File: src/rtl/prio_enc_pkg.sv
// Shared constants, types and the index-width helper for the priority encoder.
// Used by both builds (with and without PRIO_ENC_ONEHOT_EN).
package prio_enc_pkg;

  localparam int DEF_IN_W = 4;

  // Index width that stays at least 1 bit even for very small input widths.
  function automatic int idx_width(input int n);
    return (n <= 2) ? 1 : $clog2(n);
  endfunction

  typedef logic [idx_width(DEF_IN_W)-1:0] idx_def_t;

endpackage

File: src/rtl/prio_enc_core.sv
// Combinational MSB-first priority scan: index of highest set bit, any-set flag,
// and (with PRIO_ENC_ONEHOT_EN) the input masked down to its highest set bit.
module prio_enc_core
  import prio_enc_pkg::*;
#(
  parameter int IN_W = DEF_IN_W,
  localparam int OUT_W = idx_width(IN_W)
) (
  input  logic [IN_W-1:0]  data_in,
  output logic [OUT_W-1:0] idx,
`ifdef PRIO_ENC_ONEHOT_EN
  output logic [IN_W-1:0]  onehot,
`endif
  output logic             any
);

  // Scanning upward lets the last hit (highest bit) overwrite earlier ones.
  always_comb begin
    idx = '0;
    any = 1'b0;
`ifdef PRIO_ENC_ONEHOT_EN
    onehot = '0;
`endif
    for (int i = 0; i < IN_W; i++) begin
      if (data_in[i]) begin
        idx = OUT_W'(i);
        any = 1'b1;
`ifdef PRIO_ENC_ONEHOT_EN
        onehot    = '0;
        onehot[i] = 1'b1;
`endif
      end
    end
  end

endmodule

File: src/rtl/priority_encoder_4to2_sync.sv
// Registered priority encoder (one-cycle latency, synchronous active-high reset).
// Optional onehot_out port is enabled by defining PRIO_ENC_ONEHOT_EN.
module priority_encoder_4to2_sync
  import prio_enc_pkg::*;
#(
  parameter int IN_W = DEF_IN_W,
  localparam int OUT_W = idx_width(IN_W)
) (
  input  logic             clk,
  input  logic             rst,
  input  logic [IN_W-1:0]  data_in,
  output logic [OUT_W-1:0] encoded_out,
`ifdef PRIO_ENC_ONEHOT_EN
  output logic [IN_W-1:0]  onehot_out,
`endif
  output logic             valid
);

  logic [OUT_W-1:0] idx_next;
  logic             any_next;
`ifdef PRIO_ENC_ONEHOT_EN
  logic [IN_W-1:0]  onehot_next;
`endif

  prio_enc_core #(
    .IN_W (IN_W)
  ) u_core (
    .data_in (data_in),
    .idx     (idx_next),
`ifdef PRIO_ENC_ONEHOT_EN
    .onehot  (onehot_next),
`endif
    .any     (any_next)
  );

  // Reset wins over the sample taken on the same edge.
  always_ff @(posedge clk) begin
    if (rst) begin
      encoded_out <= '0;
      valid       <= 1'b0;
`ifdef PRIO_ENC_ONEHOT_EN
      onehot_out  <= '0;
`endif
    end else begin
      encoded_out <= idx_next;
      valid       <= any_next;
`ifdef PRIO_ENC_ONEHOT_EN
      onehot_out  <= onehot_next;
`endif
    end
  end

endmodule

File: config.mk
export PLATFORM = ihp-sg13g2
export DESIGN_NAME = priority_encoder_4to2_sync
export DESIGN_NICKNAME = d
export VERILOG_FILES = /design/src/rtl/prio_enc_pkg.sv /design/src/rtl/prio_enc_core.sv /design/src/rtl/priority_encoder_4to2_sync.sv
export SDC_FILE = /design/constraint.sdc
export NUM_CORES = 1
export LEC_CHECK = 0
export ABC_AREA = 1
export BUFFER_PORTS_ARGS = -buffer_cell sg13g2_buf_1
export CORE_AREA = 18 18 81 84
export DETAILED_ROUTE_END_ITERATION = 7
export DIE_AREA = 0 0 99 102
export GPL_TIMING_DRIVEN = 0
export PLACE_DENSITY = 0.32
export SYNTH_ARGS = -nofsm -noshare
export SYNTH_HDL_FRONTEND = slang
export SYNTH_SLANG_ARGS = --single-unit
File: constraint.sdc
create_clock -name clk -period 0.8 [get_ports clk]
set_clock_uncertainty 0.05 [all_clocks]
set_input_delay 0.24 -clock clk [delete_from_list [all_inputs] [get_ports clk]]
set_output_delay 0.24 -clock clk [all_outputs]
set_load 0.01 [all_outputs]
# After elaboration in Yosys (flattened, before gate mapping)
# Cells that the tools add are included.
# totals
regBits,3
in_bits,6
out_inout_bits,3
# op_classes
n_mux,7
# ops
op,count
$mux 1,5
$mux 2,2

# Depth between registers and ports, before layout
# Gate-level depths: netlist of run 1.
# depth
depth_word,4
mapped_depth,3
mapped_depth_nobuf,3

# Hierarchy
# Synthesis of run 1 repeated with hierarchy kept, for this count alone.
# unflattened
cells_unflattened,18
area_unflattened_um2,272.2
# by_module_without_submodules
mod,n_inst,cells_each,area_per_inst_um2,seq_area_each_um2
priority_encoder_4to2_sync,1,10,208.7,147.0
prio_enc_core,1,8,63.5,0.0

# Worst setup path after synthesis of run 1
# No wires, ideal clock.
# synth_path
path_type,input to register
from,input data_in[2]
to,register valid
setup_time_ps,122
t_arrival_ps,345
t_required_ps,628
path_slack_ps,283
cell_stages,2
path_buffers,0
cell_sequence,nor2_2 > a21oi_2
# synth_via
elab_chain_len,2
# synth_rtl
element,line_no,source
from (decl),priority_encoder_4to2_sync.sv:11,"input logic [IN_W-1:0] data_in,"
$mux 1 (2 in a row),prio_enc_core.sv:25,if (data_in[i]) begin
to (signal assigned),priority_encoder_4to2_sync.sv:46,valid <= any_next;
to (decl),priority_encoder_4to2_sync.sv:16,output logic valid
# Every way passes these cells.
# A chain may end at the register's enable or synchronous reset.

# Final worst setup path of run 1
# layout_path
from,register encoded_out[1]
to,output encoded_out[1]
# layout_lines
element,line_no,source
from (decl),priority_encoder_4to2_sync.sv:12,"output logic [OUT_W-1:0] encoded_out,"
from (signal assigned),priority_encoder_4to2_sync.sv:45,encoded_out <= idx_next;
# No word-level cell between the ends.

==> results of run 1 <==
-- metrics by stage --
stage          total power, uW  area [um^2]  hold slack (ns)  utilization [%]
3_5_place_dp               240          308            0.368             7.69
4_1_cts                    370          341            0.223             8.51
3_3_place_gp               240          308            0.367             7.69
2_1_floorplan              224          250            0.240                -
6_report                   364          341            0.217             8.51
5_1_grt                    386          341            0.223             8.51
-- how the worst max path moves through the flow --
| stage | start | end | slack, ns | depth (start not counted) |
|---|---|---|---|---|
| 2_1_floorplan | data_in[2] | valid$_SDFF_PP0_ | 0.28 | 2 |
| 3_3_place_gp | data_in[2] | valid$_SDFF_PP0_ | 0.17 | 3 |
| 3_5_place_dp | data_in[2] | valid$_SDFF_PP0_ | 0.17 | 3 |
| 4_1_cts | encoded_out[1]$_SDFF_PP0_ | encoded_out[1] | 0.10 | 1 |
| 5_1_grt | encoded_out[1]$_SDFF_PP0_ | encoded_out[1] | 0.07 | 1 |
| 6_report | encoded_out[1]$_SDFF_PP0_ | encoded_out[1] | 0.12 | 1 |
-- kinds of logic after synthesis --
family,Yosys count,synth area share (%)
and+or+nand+nor,4,16.9
AOI/OAI and AO/OA,2,12.3
other,1,3.08
DFF,3,62.3
buffers and inverters,2,5.38
-- layout make-up --
type | instances | area (um^2) | share of cell area [%]
inverters | 2 | 12.7 | 3.72
clock buffers | 3 | 27.2 | 7.98
clock inverters | 1 | 5.44 | 1.60
repair buffers | 8 | 58.1 | 17.0
multi-input cells | 6 | 68.9 | 20.2
tie cells | 3 | 21.8 | 6.38
flip-flops and latches | 3 | 147 | 43.1
-- per-layer routing --
metal   part of all wire, %  track usage, %
Metal2                   29            1.46
Metal3                   71            2.16
Metal4                    0               0
Metal5                    0               0
-- registers in the layout, summed over array words and instances (netlist names) --
name and flops:
encoded_out 2, valid 1
-- placed cells by master (no fill, tap or decap) --
| master | n |
|---|---|
| a21oi_2 | 2 |
| buf_1 | 8 |
| buf_2 | 3 |
| dfrbpq_1 | 3 |
| inv_1 | 2 |
| inv_2 | 1 |
| nand2_2 | 1 |
| nor2_1 | 1 |
| nor2_2 | 2 |
| tiehi | 3 |
-- where the power goes --
part           total, uW  internal [uW]  switching [uW]
Combinational       26.4           10.6            15.8
Sequential           211            210           0.937
Clock                127           76.8            50.0
==> impl_summary.log, run 1 <==
INFO  metric synth_cells = 12
INFO  metric worstPathCellList = buf_1
INFO  metric worst_ep_required_time = approximately 0.51 ns
INFO  metric post_route_cells_drive_above_1_share = 34.6%
INFO  metric yosys-top-cells-count = dfrbpq_1, a21oi_2, nor2_2
INFO  metric worstMarginPinSlew = approximately 0.079 ns
INFO  metric max_slew_headroom_at_the_worst_pin = a little over nine tenths
INFO  metric min_period_over_period = 85.3%
INFO  metric route.layer.metal2.wl = between 100 and 150 um
INFO  metric grt_antenna_before_repair = 0
INFO  metric floorplan.die.height = just over 100 um
INFO  metric worst-setup-path-type = register to primary output
INFO  metric slowest_delay = approximately 0.17 ns
INFO  metric shortest_clock_period_the_worst_path_allows_after_layout = 0.682 ns
INFO  metric numPlacedInstances = 22
INFO  metric tap_cells = 0
INFO  metric placement.setup.worst_slack = about 0.17 ns
INFO  metric setup-tns-final = 0 ns
INFO  metric wl_metal3 = ~370 um
INFO  metric metal4RoutedLength = 0 um
INFO  metric cts_setup_buffers = 0
INFO  metric post_drt_via_cell_ratio = around 4.2
INFO  metric drt-wirelength-per-cell = 19.8 um
INFO  metric grt.overflow.total = 0
INFO  metric core-area = between 4000 and 5000 um^2
INFO  metric netlist_area = roughly 240 um^2
INFO  metric vdd.ir_drop.worst = ~0.36 mV
INFO  metric max_freq = about 1500 MHz
INFO  metric antenna_violating_nets_post_route = 0
INFO  metric dr.pass1.iters = 2
INFO  metric category_of_the_worst_setup_path_capture_point = primary output
INFO  metric p_leak = ~0.23 uW
INFO  metric die_area = approximately 10,000 um^2
INFO  metric grtUsageTotal = less than 1%
INFO  metric yosysTopAreaCell = dfrbpq_1
INFO  metric drt_first_iter_violations = 1
INFO  metric final_cell_count_no_fill = 26
INFO  metric rsz_0062_raised_after_global_routing = false
INFO  metric drc = 0
INFO  metric hold_buffers = 0
INFO  metric outcome = complete, no violations
INFO  metric areaGrowthSynthToFinish = 44.6%
INFO  metric power_per_cell_area = around 1100 nW/um^2
INFO  metric synth_top_cells_by_area = dfrbpq_1, a21oi_2, nor2_2
INFO  metric synth_top_cell_area_share = between 60% and 70%
INFO  metric synth.most_common_cell = dfrbpq_1
INFO  metric finalNetCount = 33
INFO  metric synth-warning-count = 1
INFO  metric postSynth.topFlopCell = dfrbpq_1
INFO  metric vias_after_detailed_routing = 108
INFO  metric timing.final.setup_violations = 0
INFO  metric htreeDepth = 1
INFO  metric tritoncts = built
INFO  metric grt_pass1_wl = ~800 um
INFO  metric worst_hold_path.endpoint = valid$_SDFF_PP0_
INFO  metric worst_path_clk_slew = 0.03 ns
INFO  metric cp-start-kind = register
INFO  metric max_cap_viol = 0
INFO  metric fp.dieW = ~99 um
INFO  metric gp_routability_congestion = just under 0.5
INFO  metric category_of_cells_accounting_for_the_largest_share_of_critical_path_delay = flip-flops
INFO  metric cts.root.buffer_cell = buf_2
INFO  metric fanout_violations = 0
INFO  metric floorplan.initialDensity = 5.88%
INFO  metric worstHoldStart = rst
INFO  metric layout.filler_cells = 317
INFO  metric io-pin-count = 9
INFO  metric yosysUniqueCellTypes = 8
INFO  metric clock-sinks = 3
INFO  metric antenna_cells = 0
INFO  metric wl = between 500 and 600 um
INFO  metric synth_area_per_cell = 19.7 um^2
INFO  metric hold_path_depth = 2
INFO  metric final.setup.worst_slack = about 0.12 ns
INFO  metric path_buf_inv = 1
INFO  metric hold_viol_final = 0
INFO  metric rows = 17
INFO  metric clock_tree.buffer_depth = 2
INFO  metric grt_start_max_net_pins = 4
INFO  metric port_buffers = 8
INFO  metric final_slew_violations = 0
INFO  metric synth.yosys.seq_area_share = between 60 and 70%
INFO  metric worst_hold_path_type = input port to register
INFO  metric arrival_time_reported_for_the_critical_path_endpoint = just under 0.4 ns
INFO  metric synth.ff_latch_count = 3
INFO  metric first_global_vias = ~130
INFO  metric critPathSlowestCell = dfrbpq_1
INFO  metric post_cts_resized = 0
INFO  metric path_max_fanout = 1
INFO  metric total_cts_buffers = 3
(Power assumes the default switching activity.)
==> inputs of run 2 (changes only) <==
Settings changed: BUFFER_PORTS_ARGS -buffer_cell sg13g2_buf_1 to -buffer_cell sg13g2_buf_2.
==> impl_summary.log, run 2 (synthesis results as in run 1) <==
INFO  metric post-route-util = under 10%
INFO  metric port_buffers = 8
INFO  metric shortest_clock_period_the_worst_path_allows_after_layout = approximately 0.67 ns
INFO  metric gp_routability_congestion = 0.495
INFO  metric drc = 0
INFO  metric grt_start_max_net_pins = 4
INFO  metric cp-start-kind = register
INFO  metric final_cell_count_no_fill = 26
INFO  metric cts_setup_buffers = 0
INFO  metric path_max_fanout = 1
INFO  metric clock-sinks = 3
INFO  metric largest_register = encoded_out
INFO  metric grtUsageTotal = less than 1%
INFO  metric worst_ep_required_time = a little over 0.5 ns
INFO  metric fp.dieW = 99 um
INFO  metric holdWs = a little under 0.2 ns
INFO  metric areaGrowthSynthToFinish = 50.8%
INFO  metric htreeDepth = 1
INFO  metric rsz_0062_raised_after_global_routing = false
INFO  metric max_freq = approximately 1500 MHz
INFO  metric category_of_cells_accounting_for_the_largest_share_of_critical_path_delay = flip-flops
INFO  metric p_sw = 66.2 uW
INFO  metric die_area = 10,100 um^2
INFO  metric tap_cells = 0
INFO  metric p_leak = 0.227 uW
INFO  metric multi_input_area = 68.9 um^2
INFO  metric setup-tns-final = 0 ns
INFO  metric floorplan.initialDensity = 5.88%
INFO  metric antenna_cells = 0
INFO  metric share_clk_of_total_power = between 30% and 40%
INFO  metric drt-wirelength-per-cell = about 20 um
INFO  metric vias_after_detailed_routing = between 100 and 150
INFO  metric max_slew_headroom_at_the_worst_pin = 97.7%
INFO  metric seqPwrFrac = a little under three fifths
INFO  metric finalNetCount = 33
INFO  metric total_power = 368 uW
INFO  metric worst-setup-path-type = register to primary output
INFO  metric worst_hold_path_type = input port to register
INFO  metric core-area = between 4000 and 5000 um^2
INFO  metric top_regs = encoded_out: 2 flops, valid: 1 flops
INFO  metric post_cts_resized = 0
INFO  metric max_cap_viol = 0
INFO  metric mostFrequentLayoutCell = buf_2
INFO  metric largest_register_ff_count = 2
INFO  metric vdd.ir_drop.worst = around 0.96 mV
INFO  metric wl = 518 um
INFO  metric critPathSlowestCell = dfrbpq_1
INFO  metric grt_pass1_wl = around 780 um
INFO  metric drt_first_iter_violations = 7
INFO  metric switching_share = 18.0%
INFO  metric layout.filler_cells = around 310
INFO  metric power.combinational.fraction = approximately 8.4%
INFO  metric floorplan.die.height = about 100 um
INFO  metric final_slew_violations = 0
INFO  metric slowest_delay = around 0.17 ns
INFO  metric worstMarginPinSlew = around 0.059 ns
INFO  metric sequential_cell_area = 147 um^2
INFO  metric critical_path_capture_point = encoded_out[1]
INFO  metric min_period_over_period = a little over four fifths
INFO  metric power_per_cell_area = roughly 1000 nW/um^2
INFO  metric category_of_the_worst_setup_path_capture_point = primary output
INFO  metric io-pin-count = 9
INFO  metric grt.overflow.total = 0
INFO  metric post_drt_via_cell_ratio = 4.19
INFO  metric hold_viol_final = 0
INFO  metric grt_antenna_before_repair = 0
INFO  metric clock_tree.buffer_depth = 2
INFO  metric worstPathCellList = buf_2
INFO  metric arrival_time_reported_for_the_critical_path_endpoint = about 0.38 ns
INFO  metric antenna_violating_nets_post_route = 0
INFO  metric first_global_vias = between 100 and 150
INFO  metric cts.root.buffer_cell = buf_2
INFO  metric hold_buffers = 0
INFO  metric fanout_violations = 0
INFO  metric tritoncts = built
INFO  metric post_route_cells_drive_above_1_share = 65.4%
INFO  metric timing.final.setup_violations = 0
INFO  metric dr.pass1.iters = 2
INFO  metric layout.cells.most_common_list = buf_2, dfrbpq_1, tiehi
INFO  metric total_cts_buffers = 3
INFO  metric power.internal = 302 uW
INFO  metric worst_setup_path_startpoint = encoded_out[1]$_SDFF_PP0_
INFO  metric worst_path_clk_slew = 0.03 ns
INFO  metric cp_num_cells = 1
INFO  metric path_buf_inv = 1
INFO  metric rows = 17
INFO  metric outcome = complete, no violations
INFO  metric numPlacedInstances = 22
[run 2: metal layers]
layer	global-route usage, %	vias to the layer above	wire (um)
Metal5	0	-	0
Metal4	0	0	0
Metal3	2.01	0	373
Metal2	1.65	47	144
Metal1	-	62	-
[run 2: cell type report]
| type | instances | share of cell area [%] |
|---|---|---|
| Clock buffer | 3 | 7.65 |
| Clock inverter | 1 | 1.53 |
| Inverter | 2 | 3.57 |
| Multi-Input combinational cell | 6 | 19.4 |
| Sequential cell | 3 | 41.3 |
| Tie cell | 3 | 6.12 |
| Timing Repair Buffer | 8 | 20.4 |
[run 2: through the flow]
stage | setup WS [ns] | cell area, um^2
after detailed placement | 0.180 | 323
final | 0.127 | 356
after global placement | 0.177 | 323
after floorplan | 0.283 | 250
after CTS | 0.118 | 356
after global routing | 0.0870 | 356
[run 2: worst min path at each step]
stage / startpoint / endpoint / depth (start not counted)
final: rst / valid$_SDFF_PP0_ / 2
after global routing: rst / valid$_SDFF_PP0_ / 2
after CTS: rst / encoded_out[0]$_SDFF_PP0_ / 2
after detailed placement: rst / encoded_out[0]$_SDFF_PP0_ / 2
after global placement: rst / valid$_SDFF_PP0_ / 2
after floorplan: rst / encoded_out[0]$_SDFF_PP0_ / 1
[run 2: power by group through the flow]
stage | logic [uW] | clock network (uW) | registers, uW
after CTS | 32.2 | 131 | 211
after global placement | 31.8 | 0 | 213
after floorplan | 9.10 | 0 | 215
after global routing | 35.3 | 148 | 212
final | 30.9 | 126 | 211
after detailed placement | 32.1 | 0 | 213
